### src/rtl/ahb_apb_pkg.sv
// Shared encodings for the AHB-to-APB bridge: transfer types, responses,
// slave selects and the error-responder state.
package ahb_apb_pkg;

  localparam logic [1:0] HTRANS_IDLE   = 2'b00;
  localparam logic [1:0] HTRANS_BUSY   = 2'b01;
  localparam logic [1:0] HTRANS_NONSEQ = 2'b10;
  localparam logic [1:0] HTRANS_SEQ    = 2'b11;

  localparam logic [1:0] HRESP_OKAY  = 2'b00;
  localparam logic [1:0] HRESP_ERROR = 2'b01;

  localparam logic [2:0] SEL_NONE = 3'b000;
  localparam logic [2:0] SEL_0    = 3'b001;
  localparam logic [2:0] SEL_1    = 3'b010;
  localparam logic [2:0] SEL_2    = 3'b100;

  typedef enum logic [1:0] {
    ERR_OKAY = 2'b00,
    ERR_ERR1 = 2'b01,
    ERR_ERR2 = 2'b10
  } err_state_t;

  // NONSEQ and SEQ are the only transfer types that move data.
  function automatic logic is_transfer(input logic [1:0] htrans);
    return (htrans == HTRANS_NONSEQ) || (htrans == HTRANS_SEQ);
  endfunction

endpackage

### src/rtl/ahb_addr_decoder.sv
// Combinational decode of an AHB address into three contiguous APB slave
// regions starting at BASE_ADDR, each SLV_SIZE bytes.
module ahb_addr_decoder
  import ahb_apb_pkg::*;
#(
  parameter logic [31:0] BASE_ADDR = 32'h8000_0000,
  parameter logic [31:0] SLV_SIZE  = 32'h0100_0000
) (
  input  logic [31:0] addr,
  output logic        mapped,
  output logic [2:0]  sel
);

  // 34-bit arithmetic so the window end cannot wrap for large regions.
  localparam logic [33:0] SZ1 = {2'b00, SLV_SIZE};
  localparam logic [33:0] SZ2 = SZ1 << 1;
  localparam logic [33:0] SZ3 = SZ1 + SZ2;

  logic [33:0] off;
  assign off = {2'b00, addr} - {2'b00, BASE_ADDR};

  always_comb begin
    // NOTE: every output gets a default first so no path leaves it unassigned (no latch).
    sel = SEL_NONE;
    if (addr >= BASE_ADDR) begin
      if (off < SZ1)      sel = SEL_0;
      else if (off < SZ2) sel = SEL_1;
      else if (off < SZ3) sel = SEL_2;
    end
  end

  assign mapped = (sel != SEL_NONE);

endmodule

### src/rtl/ahb_slave_frontend.sv
// AHB-side front end of the AHB-to-APB bridge: transfer qualification,
// address/data pipeline, slave decode and a two-cycle ERROR responder.
module ahb_slave_frontend
  import ahb_apb_pkg::*;
#(
  parameter logic [31:0] BASE_ADDR = 32'h8000_0000,
  parameter logic [31:0] SLV_SIZE  = 32'h0100_0000,
  parameter int          ERRCNT_W  = 8
) (
  input  logic                Hclk,
  input  logic                Hreset,
  input  logic                Hwrite,
  input  logic                Hreadyin,
  input  logic [1:0]          Htrans,
  input  logic [31:0]         Haddr,
  input  logic [31:0]         Hwdata,
  input  logic [31:0]         Prdata,
  input  logic                Hreadyout_apb,
  output logic                valid,
  output logic [31:0]         Haddr1,
  output logic [31:0]         Haddr2,
  output logic [31:0]         Hwdata1,
  output logic [31:0]         Hwdata2,
  output logic                Hwritereg,
  output logic [2:0]          tempselx,
  output logic [31:0]         Hrdata,
  output logic [1:0]          Hresp,
  output logic                Hreadyout,
  output logic [ERRCNT_W-1:0] err_count
);

  err_state_t state, state_next;
  logic       mapped;
  logic       active;

  ahb_addr_decoder #(
    .BASE_ADDR (BASE_ADDR),
    .SLV_SIZE  (SLV_SIZE)
  ) u_decoder (
    .addr   (Haddr),
    .mapped (mapped),
    .sel    (tempselx)
  );

  assign active = Hreadyin && is_transfer(Htrans);
  // Combinational so the controller can accept the transfer in the same cycle.
  assign valid  = active && mapped && (state == ERR_OKAY);
  assign Hrdata = Prdata;

  // NOTE: sequential state uses non-blocking assignments so all registers update together.
  always_ff @(posedge Hclk) begin
    if (Hreset) begin
      Haddr1    <= '0;
      Haddr2    <= '0;
      Hwdata1   <= '0;
      Hwdata2   <= '0;
      Hwritereg <= 1'b0;
    end else if (Hreadyin) begin
      Haddr1    <= Haddr;
      Haddr2    <= Haddr1;
      Hwdata1   <= Hwdata;
      Hwdata2   <= Hwdata1;
      Hwritereg <= Hwrite;
    end
  end

  always_ff @(posedge Hclk) begin
    if (Hreset) begin
      state     <= ERR_OKAY;
      err_count <= '0;
    end else begin
      state <= state_next;
      if (state == ERR_OKAY && state_next == ERR_ERR1 && err_count != '1)
        err_count <= err_count + 1'b1;
    end
  end

  always_comb begin
    state_next = state;
    Hresp      = HRESP_OKAY;
    Hreadyout  = Hreadyout_apb;
    unique case (state)
      ERR_OKAY: begin
        if (active && !mapped) state_next = ERR_ERR1;
      end
      // First ERROR cycle stalls the master so it can cancel the next transfer.
      ERR_ERR1: begin
        Hresp      = HRESP_ERROR;
        Hreadyout  = 1'b0;
        state_next = ERR_ERR2;
      end
      ERR_ERR2: begin
        Hresp      = HRESP_ERROR;
        Hreadyout  = 1'b1;
        state_next = ERR_OKAY;
      end
      default: state_next = ERR_OKAY;
    endcase
  end

endmodule

### config.mk
export PLATFORM = ihp-sg13g2
export DESIGN_NAME = ahb_slave_frontend
export DESIGN_NICKNAME = d
export VERILOG_FILES = /design/src/rtl/ahb_apb_pkg.sv /design/src/rtl/ahb_addr_decoder.sv /design/src/rtl/ahb_slave_frontend.sv
export SDC_FILE = /design/constraint.sdc
export NUM_CORES = 1
export LEC_CHECK = 0
export ABC_AREA = 1
export BUFFER_PORTS_ARGS = -buffer_cell sg13g2_buf_2
export CAP_MARGIN = 20
export CELL_PAD_IN_SITES_DETAIL_PLACEMENT = 0
export CELL_PAD_IN_SITES_GLOBAL_PLACEMENT = 2
export CORE_MARGIN = 20
export CORE_UTILIZATION = 30
export CTS_CLUSTER_DIAMETER = 30
export DETAILED_ROUTE_END_ITERATION = 7
export HOLD_SLACK_MARGIN = 0.02
export PLACE_DENSITY_LB_ADDON = 0.1
export SKIP_LAST_GASP = 1
export SYNTH_ARGS = -nofsm -noshare
export SYNTH_HDL_FRONTEND = slang
export SYNTH_SLANG_ARGS = --single-unit
### constraint.sdc
create_clock -name Hclk -period 1.25 [get_ports Hclk]
set_input_delay 0.375 -clock Hclk [delete_from_list [all_inputs] [get_ports Hclk]]
set_output_delay 0.375 -clock Hclk [all_outputs]
set_load 0.005 [all_outputs]
### ihp-sg13g2_excerpts/config.mk
# From ihp-sg13g2/config.mk (excerpt)
# The design's config.mk overrides what is set with ?=.
export DONT_USE_CELLS += \
sg13g2_lgcp_1 \
sg13g2_sighold \
sg13g2_slgcp_1 \
sg13g2_dfrbp_2
export MIN_ROUTING_LAYER    ?= Metal2
export MAX_ROUTING_LAYER    ?= Metal5
### ihp-sg13g2_excerpts/tech.lef
# From ihp-sg13g2/lef/sg13g2_tech.lef (excerpt)
LAYER Metal1
  TYPE ROUTING ;
  DIRECTION HORIZONTAL ;
  PITCH 0.42 ;
  WIDTH 0.16 ;
END Metal1
LAYER Metal2
  TYPE ROUTING ;
  DIRECTION VERTICAL ;
  PITCH 0.48 ;
  WIDTH 0.20 ;
END Metal2
LAYER Metal3
  TYPE ROUTING ;
  DIRECTION HORIZONTAL ;
  PITCH 0.42 ;
  WIDTH 0.20 ;
END Metal3
LAYER Metal4
  TYPE ROUTING ;
  DIRECTION VERTICAL ;
  PITCH 0.48 ;
  WIDTH 0.20 ;
END Metal4
LAYER Metal5
  TYPE ROUTING ;
  DIRECTION HORIZONTAL ;
  PITCH 0.42 ;
  WIDTH 0.20 ;
END Metal5
# From ihp-sg13g2/lef/sg13g2_stdcell.lef (excerpt)
SITE CoreSite
  CLASS CORE ;
  SIZE 0.48 BY 3.78 ;
END CoreSite
### ihp-sg13g2_excerpts/setRC.tcl
# From ihp-sg13g2/setRC.tcl (excerpt)
# Resistance in kohm and capacitance in pF, per um of wire. Final timing uses extracted values instead.
set_layer_rc -layer Metal2 -resistance 2.53519E-03 -capacitance 1.69121E-04
set_layer_rc -layer Metal3 -resistance 1.54329E-03 -capacitance 1.82832E-04
set_layer_rc -layer Metal4 -resistance 6.31424E-04 -capacitance 1.66454E-04
set_layer_rc -layer Metal5 -resistance 6.84051E-04 -capacitance 8.57431E-05
set_wire_rc -signal -resistance 2.07259E-03 -capacitance 1.73072E-04
set_wire_rc -clock -resistance 2.48603E-03 -capacitance 1.44812E-04
### ihp-sg13g2_excerpts/cells.lib
/* Excerpt of the cell library that the flow read, with its values unchanged. It holds, for a
   selection of cell families, the type with the most instances after synthesis of run 1. It also
   covers part of the worst setup path after synthesis of run 1. Delay tables are given for some
   arcs of that path. Of an arc's conditions, only those that set its delay on the path are kept.
   Other cells, attributes and tables are omitted. */
/* ihp-sg13g2/lib/sg13g2_stdcell_typ_1p20V_25C.lib */
library (sg13g2_stdcell_typ_1p20V_25C) {
  delay_model : table_lookup;
  capacitive_load_unit (1,pf);
  leakage_power_unit : "1pW";
  time_unit : "1ns";
  voltage_unit : "1V";
  nom_temperature : 25;
  nom_voltage : 1.2;
  operating_conditions (sg13g2_stdcell_typ_1p20V_25C) {
    process : 1;
    temperature : 25;
    voltage : 1.2;
  }
  lu_table_template (TIMING_DELAY_7x7ds1) {
    variable_1 : input_net_transition;
    variable_2 : total_output_net_capacitance;
  }
  cell (sg13g2_a21oi_1) {
    area : 9.072;
    cell_leakage_power : 114.477;
    pin (Y) {
      direction : "output";
      function : "!((A1*A2)+B1)";
    }
    pin (A1) {
      direction : "input";
      capacitance : 0.00301392;
    }
    pin (A2) {
      direction : "input";
      capacitance : 0.00304949;
    }
    pin (B1) {
      direction : "input";
      capacitance : 0.00287829;
    }
  }
  cell (sg13g2_a21oi_2) {
    area : 14.5152;
    pin (Y) {
      direction : "output";
      function : "!((A1*A2)+B1)";
      timing () {
        related_pin : "B1";
        timing_sense : negative_unate;
        timing_type : combinational;
        when : "(A1 * !A2)";
        cell_rise (TIMING_DELAY_7x7ds1) {
          index_1 ("0.0186, 0.0966, 0.174, 0.3294, 0.6408, 1.263, 2.5074");
          index_2 ("0.001, 0.0468, 0.078, 0.1296, 0.216, 0.36, 0.6");
          values ( \
            "0.0401992, 0.177198, 0.267732, 0.416975, 0.666553, 1.08196, 1.77466", \
            "0.0660543, 0.212434, 0.303201, 0.452871, 0.702881, 1.11871, 1.81278", \
            "0.0811689, 0.246335, 0.338157, 0.487712, 0.737717, 1.15453, 1.84717", \
            "0.101726, 0.305888, 0.406276, 0.560024, 0.810386, 1.22611, 1.91903", \
            "0.129708, 0.396979, 0.519972, 0.694218, 0.957056, 1.37613, 2.06865", \
            "0.166471, 0.522301, 0.680492, 0.899651, 1.20706, 1.66057, 2.36242", \
            "0.214104, 0.6855, 0.900527, 1.18816, 1.58371, 2.13, 2.91472" \
          );
        }
      }
    }
    pin (A1) {
      direction : "input";
      capacitance : 0.00581304;
    }
    pin (A2) {
      direction : "input";
      capacitance : 0.00608028;
    }
    pin (B1) {
      direction : "input";
      capacitance : 0.00564011;
    }
  }
  cell (sg13g2_buf_1) {
    area : 7.2576;
    cell_leakage_power : 110.317;
    pin (X) {
      direction : "output";
      function : "A";
    }
    pin (A) {
      direction : "input";
      capacitance : 0.00226339;
    }
  }
  cell (sg13g2_dfrbpq_1) {
    area : 48.9888;
    cell_leakage_power : 510.516;
    pin (Q) {
      direction : "output";
      function : "IQ";
    }
    pin (CLK) {
      direction : "input";
      capacitance : 0.00276968;
    }
    pin (D) {
      direction : "input";
      capacitance : 0.00141962;
    }
    pin (RESET_B) {
      direction : "input";
      capacitance : 0.00508666;
    }
    ff (IQ,IQN) {
      clear : "RESET_B'";
      clocked_on : "CLK";
      next_state : "D";
    }
  }
  cell (sg13g2_inv_1) {
    area : 5.4432;
    cell_leakage_power : 63.0032;
    pin (Y) {
      direction : "output";
      function : "!(A)";
      timing () {
        related_pin : "A";
        timing_sense : negative_unate;
        timing_type : combinational;
        cell_fall (TIMING_DELAY_7x7ds1) {
          index_1 ("0.0186, 0.0966, 0.174, 0.3294, 0.6408, 1.263, 2.5074");
          index_2 ("0.001, 0.0234, 0.039, 0.0648, 0.108, 0.18, 0.3");
          values ( \
            "0.0198838, 0.0721482, 0.106608, 0.163526, 0.258838, 0.417664, 0.68239", \
            "0.0396842, 0.11785, 0.155482, 0.21366, 0.309006, 0.467732, 0.732414", \
            "0.0504068, 0.151895, 0.196172, 0.259858, 0.357974, 0.517016, 0.781368", \
            "0.0639681, 0.20284, 0.259958, 0.33725, 0.447722, 0.613551, 0.87889", \
            "0.0825663, 0.278092, 0.355484, 0.457674, 0.59548, 0.788178, 1.07181", \
            "0.10692, 0.382434, 0.493138, 0.633677, 0.820791, 1.06594, 1.40599", \
            "0.138582, 0.518518, 0.678865, 0.883179, 1.1421, 1.4823, 1.92415" \
          );
        }
      }
    }
    pin (A) {
      direction : "input";
      capacitance : 0.00286745;
    }
  }
  cell (sg13g2_nor2b_1) {
    area : 9.072;
    pin (Y) {
      direction : "output";
      function : "!(A+!B_N)";
      timing () {
        related_pin : "B_N";
        timing_sense : positive_unate;
        timing_type : combinational;
        cell_rise (TIMING_DELAY_7x7ds1) {
          index_1 ("0.0186, 0.0966, 0.174, 0.3294, 0.6408, 1.263, 2.5074");
          index_2 ("0.001, 0.0234, 0.039, 0.0648, 0.108, 0.18, 0.3");
          values ( \
            "0.0718906, 0.203199, 0.292994, 0.441362, 0.689935, 1.10338, 1.79305", \
            "0.105429, 0.236985, 0.327056, 0.475574, 0.724119, 1.13847, 1.82787", \
            "0.126989, 0.258726, 0.348764, 0.49739, 0.746092, 1.15988, 1.85035", \
            "0.15766, 0.290193, 0.380441, 0.529099, 0.777586, 1.19165, 1.88131", \
            "0.199678, 0.335331, 0.425212, 0.574097, 0.822785, 1.23694, 1.92687", \
            "0.257633, 0.399417, 0.489182, 0.638048, 0.887326, 1.3009, 1.99071", \
            "0.33249, 0.488753, 0.578974, 0.728364, 0.977157, 1.39116, 2.08124" \
          );
        }
      }
    }
    pin (A) {
      direction : "input";
      capacitance : 0.00292348;
    }
    pin (B_N) {
      direction : "input";
      capacitance : 0.00226593;
    }
  }
  cell (sg13g2_o21ai_1) {
    area : 9.072;
    cell_leakage_power : 126.64;
    pin (Y) {
      direction : "output";
      function : "!((A1+A2)*B1)";
    }
    pin (A1) {
      direction : "input";
      capacitance : 0.00337155;
    }
    pin (A2) {
      direction : "input";
      capacitance : 0.0033406;
    }
    pin (B1) {
      direction : "input";
      capacitance : 0.00320963;
    }
  }
}
# Use of the excerpt's cells after synthesis of run 1
[synth_cells_by_type]
columns = ["lib_cell", "n", "total_area_um2"]
rows = [
  ["dfrbpq_1", 139, 6809.4],
  ["inv_1", 138, 751.2],
  ["a21oi_1", 134, 1215.6],
  ["o21ai_1", 129, 1170.3],
  ["buf_1", 65, 471.7],
  ["a21oi_2", 5, 72.6],
  ["nor2b_1", 2, 18.1],
  ["other types (16)", 59, 567.9],
  ["total", 671, 11076.9],
]

# Worst setup path after synthesis of run 1, arc by arc
# Ideal clock, no wire load.
[synth_path_start]
path_kind = "input -> output"
input_arrival_ns = 0.3750
[synth_path_arcs]
columns = ["lib_cell", "pins", "edges", "input_transition_ns", "fanout", "load_cap_pF", "arc_delay_ns"]
rows = [
  ["inv_1", "A -> Y", "rise -> fall", 0.0000, 2, 0.0058, 0.0251],
  ["nor2_1", "B -> Y", "fall -> rise", 0.0209, 1, 0.0029, 0.0475],
  ["nand3_1", "A -> Y", "rise -> fall", 0.0432, 3, 0.0105, 0.1115],
  ["a21oi_2", "B1 -> Y", "fall -> rise", 0.1122, 4, 0.0140, 0.1117],
  ["nor2b_1", "B_N -> Y", "rise -> rise", 0.0961, 1, 0.0050, 0.1287],
]
[synth_capture]
arrival_ns = 0.7995
required_time_ns = 0.8750
slack_ns = 0.0755

==> flow_summary.json, run 1 <==
{
  "rsz0062_at_grt": "true",
  "synthTopCellsByCount": "dfrbpq_1, inv_1, a21oi_1, o21ai_1, buf_1",
  "grt_max_degree": 17,
  "postPlaceCellArea_sq_um": 14300,
  "port-buffer-count": 212,
  "detail_route.vias_per_cell": 4.81,
  "num_vias": 5323,
  "violations": "max-fanout violations, negative setup slack",
  "pwr-share-seq": 0.509,
  "yosys_warnings": 1,
  "clock_latency_ns": 0.36,
  "timing.final.crit_period_ns": 1.44,
  "netSwitchingPower_mw": 2.17,
  "power.leakage_nw": 1350,
  "end_kind": "primary output",
  "clock-sinks": 139,
  "synth_seq_cells": 139,
  "synth_top_area_frac": 0.615,
  "track_usage": 0.0650,
  "routedWlPerCell_microns": 24.3,
  "worst-endpoint-required_ns": 0.88,
  "comb_power_share": 0.062,
  "synthTopCellsByArea": "dfrbpq_1, a21oi_1, o21ai_1",
  "tightest_slew_ns": 0.212,
  "clk_pin_slew_ns": 0.03,
  "drtPass1Iterations": 4,
  "hold_path_class": "in2reg",
  "grt_pass1_wl_microns": 39600,
  "critPathLaunchType": "primary input",
  "cts-htree-levels": 5,
  "finalSetupTns_ns": -0.725,
  "core_area_sq_um": 36200,
  "skew_ns": 0.00363,
  "cts_buffers": 49,
  "die_x_microns": 232,
  "wl_metal3_microns": 12600,
  "setup_violations": 4,
  "max_freq_mhz": 693,
  "status": "complete, but fails checks",
  "ios": 279,
  "hold_violations": 0,
  "nets": 1201,
  "setup_ws_ns": -0.193,
  "relSlewSlack": 0.915,
  "pwr-share-clk": 0.429,
  "root_buffer": "buf_8",
  "ys_seq_area_frac": 0.615,
  "cts_tree": "done",
  "grt_overflow": 0,
  "drv_fanout": 1,
  "cp_max_fo": 3,
  "die_area_sq_um": 53900,
  "postRouteWirelength_microns": 26900,
  "synth-main-ff-cell": "dfrbpq_1",
  "finalCoreUtilization": 0.443,
  "n_tap_cell": 0,
  "ir_drop_v": 0.00962,
  "max_cap_viol_count": 0,
  "swShare": 0.171,
  "drt_iter0_markers": 153,
  "final_cells": 1107,
  "synth_largest_area_cell": "dfrbpq_1",
  "ant_nets": 0,
  "wl_metal4_microns": 218,
  "wl_metal2_microns": 14100,
  "yosysMostFrequentCell": "dfrbpq_1",
  "grt_pass1_vias": 5619,
  "critPathKind": "in2out",
  "clockBufferDepth": 3,
  "powerDensity_nw_per_um2": 791,
  "antenna_cells": 0,
  "place.gp.congestion": 0.555,
  "period_share": 1.15,
  "worstPathArrival_ns": 1.07,
  "grt_antenna_before_repair": 0,
  "place_hpwl_microns": 21600,
  "netlist_area_sq_um": 11100,
  "postLayoutCellArea_sq_um": 16000,
  "synthCells": 671,
  "syn_area_per_cell_sq_um": 16.5,
  "numPlacedInstances": 1044,
  "synth.distinct_cells": 23,
  "syn2layout_area_growth_pct": 44.7,
  "die_y_microns": 232,
  "slew_viol_final": 0,
  "drc": 0,
  "start_util": 0.306,
  "intPower_mw": 10.5,
  "row_count": 50,
  "drive_gt1_frac": 0.284
}
## path summary, 6_finish.rpt
kind | startpoint | end | slack (ns) | depth (start not counted)
setup reg to reg | err_count[0]$_SDFFE_PP0P_ | err_count[2]$_SDFFE_PP0P_ | 0.15 | 7
setup / recovery | Haddr[31] | tempselx[0] | -0.19 | 8
hold / removal | Hwdata[19] | Hwdata1[19]$_SDFFE_PP0P_ | 0.17 | 3
hold reg to reg | state[1]$_SDFF_PP0_ | state[1]$_SDFF_PP0_ | 0.29 | 1
## cell families after synthesis
family / synth area share
simple gates: 0.0334
other cells: 0.00131
compound gates: 0.222
buf+inv: 0.123
flops: 0.615
xor+xnor: 0.00524
## registers in the layout (all words and copies together), names as in the netlist
signal and flops:
Hwdata2 32, err_count 8, Hwritereg 1, Hwdata1 32, Haddr1 32, state 2
Haddr2 32
## area by class of cell
class | count | area [sq um]
clock inverters | 11 | 59.9
repair buffers | 316 | 2940
multi-input cells | 314 | 2930
fillers | 2274 | 20200
inverters | 138 | 766
flip-flops and latches | 139 | 6810
clock buffers | 49 | 1500
tie cells | 140 | 1020
## worst max-delay path, cell delays in order
cell,delay (ns)
buf_16,0.05
inv_8,0.02
nor2_2,0.07
nand3_1,0.16
buf_4,0.13
nand2b_2,0.12
nor2_2,0.07
buf_2,0.08
## metrics by stage
stage | power (mW) | setup WS [ns] | hold slack (ns)
global route | 13.1 | -0.269 | 0.141
global placement | 7.26 | -0.295 | 0.279
CTS | 12.8 | -0.240 | 0.147
floorplan | 6.81 | 0.0755 | 0.263
detailed placement | 7.27 | -0.319 | 0.285
finish | 12.7 | -0.193 | 0.174
## layer usage
metal,vias to the layer above,share of wire,GRT usage
Metal4,0,0.0081,0.000645
Metal5,-,0,0
Metal3,43,0.47,0.111
Metal2,2307,0.52,0.153
Metal1,2973,-,-
## power by group through the flow
| stage | clock [mW] | sequential (mW) | combinational, mW |
|---|---|---|---|
| 2_1_floorplan | 0 | 6.47 | 0.346 |
| 3_3_place_gp | 0 | 6.49 | 0.770 |
| 3_5_place_dp | 0 | 6.49 | 0.777 |
| 4_1_cts | 5.55 | 6.45 | 0.790 |
| 5_1_grt | 5.77 | 6.47 | 0.887 |
| 6_report | 5.44 | 6.45 | 0.787 |
## what timing repair did
item                                    in CTS  in global routing
endpoints found under the setup margin       4                 10
hold endpoints to repair                     0                  0
hold buffers                                 0                  0
resized for setup                            9                 12
pin swaps                                    4                  7
setup buffers                                2                  2
## layout by cell type, fill, tap and decap left out, drive strengths merged
cell type,netlist,layout
o21ai,129,129
xnor2,3,3
nor2b,2,2
nand2,12,12
nand3,8,8
a21oi,139,139
xor2,1,1
nor2,11,11
tielo,1,1
dfrbpq,139,139
tiehi,1,139
buf,78,365
nand4,1,1
inv,138,149
nand2b,2,2
nor3,6,6
Power figures use the tool's default switching activity.
==> run 2: changes to the inputs <==
--- a/config.mk
+++ b/config.mk
@@ -10,13 +10,11 @@
 export CAP_MARGIN = 20
 export CELL_PAD_IN_SITES_DETAIL_PLACEMENT = 0
 export CELL_PAD_IN_SITES_GLOBAL_PLACEMENT = 2
-export CORE_MARGIN = 20
 export CORE_UTILIZATION = 30
 export CTS_CLUSTER_DIAMETER = 30
 export DETAILED_ROUTE_END_ITERATION = 7
 export HOLD_SLACK_MARGIN = 0.02
 export PLACE_DENSITY_LB_ADDON = 0.1
-export SKIP_LAST_GASP = 1
 export SYNTH_ARGS = -nofsm -noshare
 export SYNTH_HDL_FRONTEND = slang
 export SYNTH_SLANG_ARGS = --single-unit
==> flow_summary.json, run 2 (same netlist as run 1, synthesis figures left out) <==
{
  "status": "complete, but fails checks",
  "violations": "max-fanout violations, negative setup slack",
  "port-buffer-count": 212,
  "critPathLaunchType": "primary input",
  "place.gp.congestion": 0.536,
  "clock-sinks": 139,
  "drive_gt1_frac": 0.277,
  "end_kind": "primary output",
  "place_hpwl_microns": 21400,
  "clk_pin_slew_ns": 0.02,
  "r2r_setup_slack_ns": 0.12,
  "dp_slack_ns": -0.249,
  "detail_route.vias_per_cell": 4.85,
  "cts_hold_buf": 0,
  "cts_tree": "done",
  "start_util": 0.306,
  "antenna_cells": 0,
  "worstPathArrival_ns": 1.01,
  "row_count": 50,
  "hold_path_class": "in2reg",
  "powerDensity_nw_per_um2": 797,
  "setup_ws_ns": -0.134,
  "die_area_sq_um": 51600,
  "cts-htree-levels": 5,
  "grt_pass1_vias": 5774,
  "slew_viol_final": 0,
  "ant_nets": 0,
  "num_vias": 5326,
  "max_freq_mhz": 723,
  "relSlewSlack": 0.915,
  "grt_max_degree": 17,
  "grt_overflow": 0,
  "ff2ff_path_depth": 7,
  "r2r_end": "err_count[3]$_SDFFE_PP0P_",
  "layout_common_cells": "buf_2, inv_1, tiehi, dfrbpq_1, a21oi_1",
  "power.leakage_nw": 1340,
  "hold_violations": 0,
  "drc": 0,
  "routedWlPerCell_microns": 24.4,
  "postRouteWirelength_microns": 26800,
  "root_buffer": "buf_8",
  "finalSetupTns_ns": -0.487,
  "die_x_microns": 227,
  "clock_latency_ns": 0.36,
  "grt_antenna_before_repair": 0,
  "grt_pass1_wl_microns": 39900,
  "drtPass1Iterations": 4,
  "rsz0062_at_grt": "true",
  "skew_ns": 0.00353,
  "n_tap_cell": 0,
  "cp_max_fo": 3,
  "whs_path_depth": 3,
  "die_y_microns": 227,
  "period_share": 1.11,
  "syn2layout_area_growth_pct": 43.2,
  "holdPathEnd": "Haddr1[20]$_SDFFE_PP0P_",
  "tightest_slew_ns": 0.213,
  "min_from": "Haddr[20]",
  "cts_buffers": 49,
  "clockBufferDepth": 3,
  "drv_fanout": 1,
  "critPathKind": "in2out",
  "finalCoreUtilization": 0.438,
  "worst-endpoint-required_ns": 0.88,
  "drt_iter0_markers": 176,
  "timing.final.crit_period_ns": 1.38,
  "ios": 279,
  "r2r_start": "err_count[2]$_SDFFE_PP0P_",
  "setup_violations": 4,
  "timing.hold.ws_ns": 0.176,
  "layout_commonest_cell": "buf_2",
  "nets": 1192,
  "core_area_sq_um": 36200,
  "ir_drop_v": 0.00848,
  "max_cap_viol_count": 0,
  "track_usage": 0.0678
}
run 2: cell types whose count changed in the layout (fill, tap and decap cells not counted), moves of 2 or more:
| cell | before | now |
|---|---|---|
| nor2_2 | 7 | 5 |
| nor2_1 | 4 | 6 |
| buf_8 | 44 | 37 |
| buf_1 | 77 | 74 |
run 2: per-layer routing:
| layer | global-route usage | up-vias | wire, microns |
|---|---|---|---|
| Metal2 | 0.163 | 2326 | 14400 |
| Metal3 | 0.113 | 51 | 12200 |
| Metal5 | 0 | - | 0 |
| Metal4 | 0.000593 | 0 | 208 |
| Metal1 | - | 2949 | - |
run 2: area by class of cell:
class	count	area, sq um
inverters	138	769
tie cells	140	1020
multi-input cells	314	2910
fillers	2322	20300
flip-flops and latches	139	6810
clock buffers	49	1500
repair buffers	307	2790
clock inverters	11	59.9
run 2: critical path, cell delays in order:
cell and delay [ns]:
buf_2 0.07, nor2_2 0.07, nand3_1 0.13, buf_4 0.12, nand2b_1 0.09, nor2_1 0.07
buf_2 0.09
run 2: how the worst max path moves through the flow:
stage	start	depth (start not counted)	endpoint
global placement	Haddr[31]	8	valid
global route	Haddr[27]	7	tempselx[0]
detailed placement	Haddr[31]	11	err_count[3]$_SDFFE_PP0P_
finish	Haddr[27]	7	tempselx[0]
CTS	Haddr[31]	8	tempselx[0]
floorplan	Haddr[31]	5	valid
run 2: where the power goes:
part           internal (mW)  switching [mW]
combinational          0.344           0.415
sequential              6.33           0.123
clock                   3.81            1.62
total                   10.5            2.16
run 2: what timing repair did:
action / in CTS / in global routing
pin swaps: 4 / 7
gates resized for setup: 9 / 10
setup endpoints to repair: 5 / 11
setup buffers: 2 / 2
run 2: per-stage QoR:
| step | instance area (sq um) | power, mW | std cells |
|---|---|---|---|
| floorplan | 12100 | 6.81 | 809 |
| global placement | 14100 | 7.23 | 1034 |
| detailed placement | 14100 | 7.25 | 1034 |
| CTS | 15800 | 12.8 | 1096 |
| global route | 15900 | 13.1 | 1098 |
| finish | 15900 | 12.6 | 1098 |
==> run 3: changes to the inputs <==
--- a/config.mk
+++ b/config.mk
@@ -8,13 +8,12 @@
 export ABC_AREA = 1
 export BUFFER_PORTS_ARGS = -buffer_cell sg13g2_buf_2
 export CAP_MARGIN = 20
-export CELL_PAD_IN_SITES_DETAIL_PLACEMENT = 0
-export CELL_PAD_IN_SITES_GLOBAL_PLACEMENT = 2
-export CORE_UTILIZATION = 30
+export CORE_UTILIZATION = 49
 export CTS_CLUSTER_DIAMETER = 30
 export DETAILED_ROUTE_END_ITERATION = 7
 export HOLD_SLACK_MARGIN = 0.02
-export PLACE_DENSITY_LB_ADDON = 0.1
+export PLACE_DENSITY = 0.82
 export SYNTH_ARGS = -nofsm -noshare
 export SYNTH_HDL_FRONTEND = slang
 export SYNTH_SLANG_ARGS = --single-unit
+export TNS_END_PERCENT = 1
==> flow_summary.json, run 3 (same netlist as run 1, synthesis figures left out) <==
{
  "postLayoutCellArea_sq_um": 15900,
  "grtUsagemetal2": 0.259,
  "finalSetupTns_ns": -0.780,
  "status": "complete, but fails checks",
  "layout_common_cells": "buf_2, inv_1, tiehi, dfrbpq_1, a21oi_1",
  "hold_violations": 0,
  "numPlacedInstances": 1030,
  "syn2layout_area_growth_pct": 43.5,
  "fill_cells": 986,
  "final_cells": 1104,
  "swShare": 0.171,
  "drv_fanout": 1,
  "grtUsagemetal3": 0.149,
  "top_usage_layer": "Metal2",
  "metal4_usage": 0.00210,
  "ir_drop_v": 0.0124,
  "critPathLaunchType": "primary input",
  "root_buffer": "buf_8",
  "netSwitchingPower_mw": 2.17,
  "drc": 0,
  "endpoint": "tempselx[2]",
  "port-buffer-count": 212,
  "power.leakage_nw": 511,
  "r2r_start": "state[1]$_SDFF_PP0_",
  "num_vias": 5560,
  "violations": "max-fanout violations, negative setup slack",
  "max_cap_viol_count": 0,
  "cts_hold_buf": 0,
  "worst-endpoint-required_ns": 0.88,
  "core_area_sq_um": 22100,
  "grt_pass1_vias": 5582,
  "pwr-share-seq": 0.510,
  "ff_latch_area_sq_um": 6810,
  "period_share": 1.11,
  "r2r_end": "err_count[5]$_SDFFE_PP0P_",
  "die_x_microns": 185,
  "cp_max_fo": 3,
  "antenna_cells": 0,
  "hold_path_class": "in2reg",
  "grt_antenna_before_repair": 0,
  "die_y_microns": 185,
  "skew_ns": 0.00589,
  "drive_gt1_frac": 0.275,
  "ios": 279,
  "grt_pass1_wl_microns": 38500,
  "clock-sinks": 139,
  "drt_iter0_markers": 326,
  "ff2ff_path_depth": 12,
  "place_hpwl_microns": 19500,
  "multi_input_area_sq_um": 2930,
  "intPower_mw": 10.5,
  "detail_route.vias_per_cell": 5.04,
  "cts_buffers": 49,
  "layout_commonest_cell": "buf_2",
  "timing.final.crit_period_ns": 1.39,
  "postPlaceCellArea_sq_um": 14100,
  "routedWlPerCell_microns": 23.6,
  "clockBufferDepth": 3,
  "powerDensity_nw_per_um2": 796,
  "clock_latency_ns": 0.37,
  "start_util": 0.502,
  "die_area_sq_um": 34400,
  "n_tap_cell": 0,
  "max_freq_mhz": 719,
  "grt_overflow": 0,
  "path_delay_family": "simple AND/OR/NAND/NOR gates",
  "comb_power_share": 0.062,
  "cp.depth": 7,
  "slew_viol_final": 0,
  "critPathKind": "in2out",
  "timing.hold.ws_ns": 0.176,
  "worstPathArrival_ns": 1.02,
  "track_usage": 0.0996,
  "crit_chain": "buf_16 -> inv_8 -> nor2_2 -> nand3_1 -> buf_1 -> nor3_2 -> buf_2",
  "startpoint": "Haddr[31]",
  "drtPass1Iterations": 4,
  "worst_path_max_delay_cell": "nand3_1",
  "grt_max_degree": 17,
  "cts-htree-levels": 5,
  "setup_ws_ns": -0.141,
  "place.gp.congestion": 0.563,
  "dp_slack_ns": -0.226,
  "setup_violations": 13,
  "tightest_slew_ns": 0.203,
  "critPathMaxStageDelay_ns": 0.15,
  "postRouteWirelength_microns": 26100,
  "r2r_setup_slack_ns": -0.07,
  "relSlewSlack": 0.919,
  "rsz0062_at_grt": "true",
  "ant_nets": 0,
  "path_buf_inv": 4,
  "clk_pin_slew_ns": 0.03,
  "row_count": 39,
  "whs_path_depth": 3,
  "end_kind": "primary output",
  "nets": 1198,
  "pwr-share-clk": 0.429,
  "cts_tree": "done"
}
run 3: cell types whose count changed in the layout (fill, tap and decap cells not counted), sizes merged:
cell  change
buf       +6
run 3: worst min path at each step:
stage | start | to
after global routing | Haddr[18] | Haddr1[18]$_SDFFE_PP0P_
after detailed placement | state[1]$_SDFF_PP0_ | state[1]$_SDFF_PP0_
after floorplan | state[1]$_SDFF_PP0_ | state[1]$_SDFF_PP0_
after CTS | Hwdata[16] | Hwdata1[16]$_SDFFE_PP0P_
final | Haddr[17] | Haddr1[17]$_SDFFE_PP0P_
after global placement | state[1]$_SDFF_PP0_ | state[1]$_SDFF_PP0_
run 3: metrics by stage:
stage,power (mW),util
floorplan,6.81,-
global placement,7.19,0.639
detailed placement,7.22,0.639
CTS,12.7,0.715
global route,13.0,0.720
finish,12.7,0.720
run 3: worst reg2reg max path, stage by stage, from the launching register on:
cell	delay, ns
dfrbpq_2	0.19
nor2_2	0.05
nand3_1	0.10
buf_1	0.09
buf_1	0.06
buf_1	0.06
buf_1	0.06
buf_2	0.07
buf_2	0.07
nor2_2	0.13
buf_4	0.14
nand3_1	0.09
a21oi_2	0.08
run 3: layout make-up:
type                       count  share of cell area
timing repair buffer         313               0.176
clock inverter                11             0.00377
sequential                   139               0.429
clock buffer                  49              0.0947
multi-input combinational    314               0.185
tie                          140              0.0639
inverter                     138              0.0481
run 3: power groups by stage:
stage          sequential (mW)  combinational, mW  clock (mW)
2_1_floorplan             6.47              0.346           0
3_3_place_gp              6.48              0.710           0
3_5_place_dp              6.49              0.734           0
4_1_cts                   6.45              0.759        5.46
5_1_grt                   6.47              0.867        5.71
6_report                  6.45              0.780        5.42
run 3: layer usage:
metal,wire length [microns],share of wire
Metal2,14500,0.55
Metal3,11100,0.42
Metal4,542,0.021
Metal5,6,0.00023
run 3: what timing repair did:
action	4_1_cts	5_1_grt
setup buffers	8	6
resized for setup	12	10
pin swaps	7	8
setup endpoints to repair	4	14
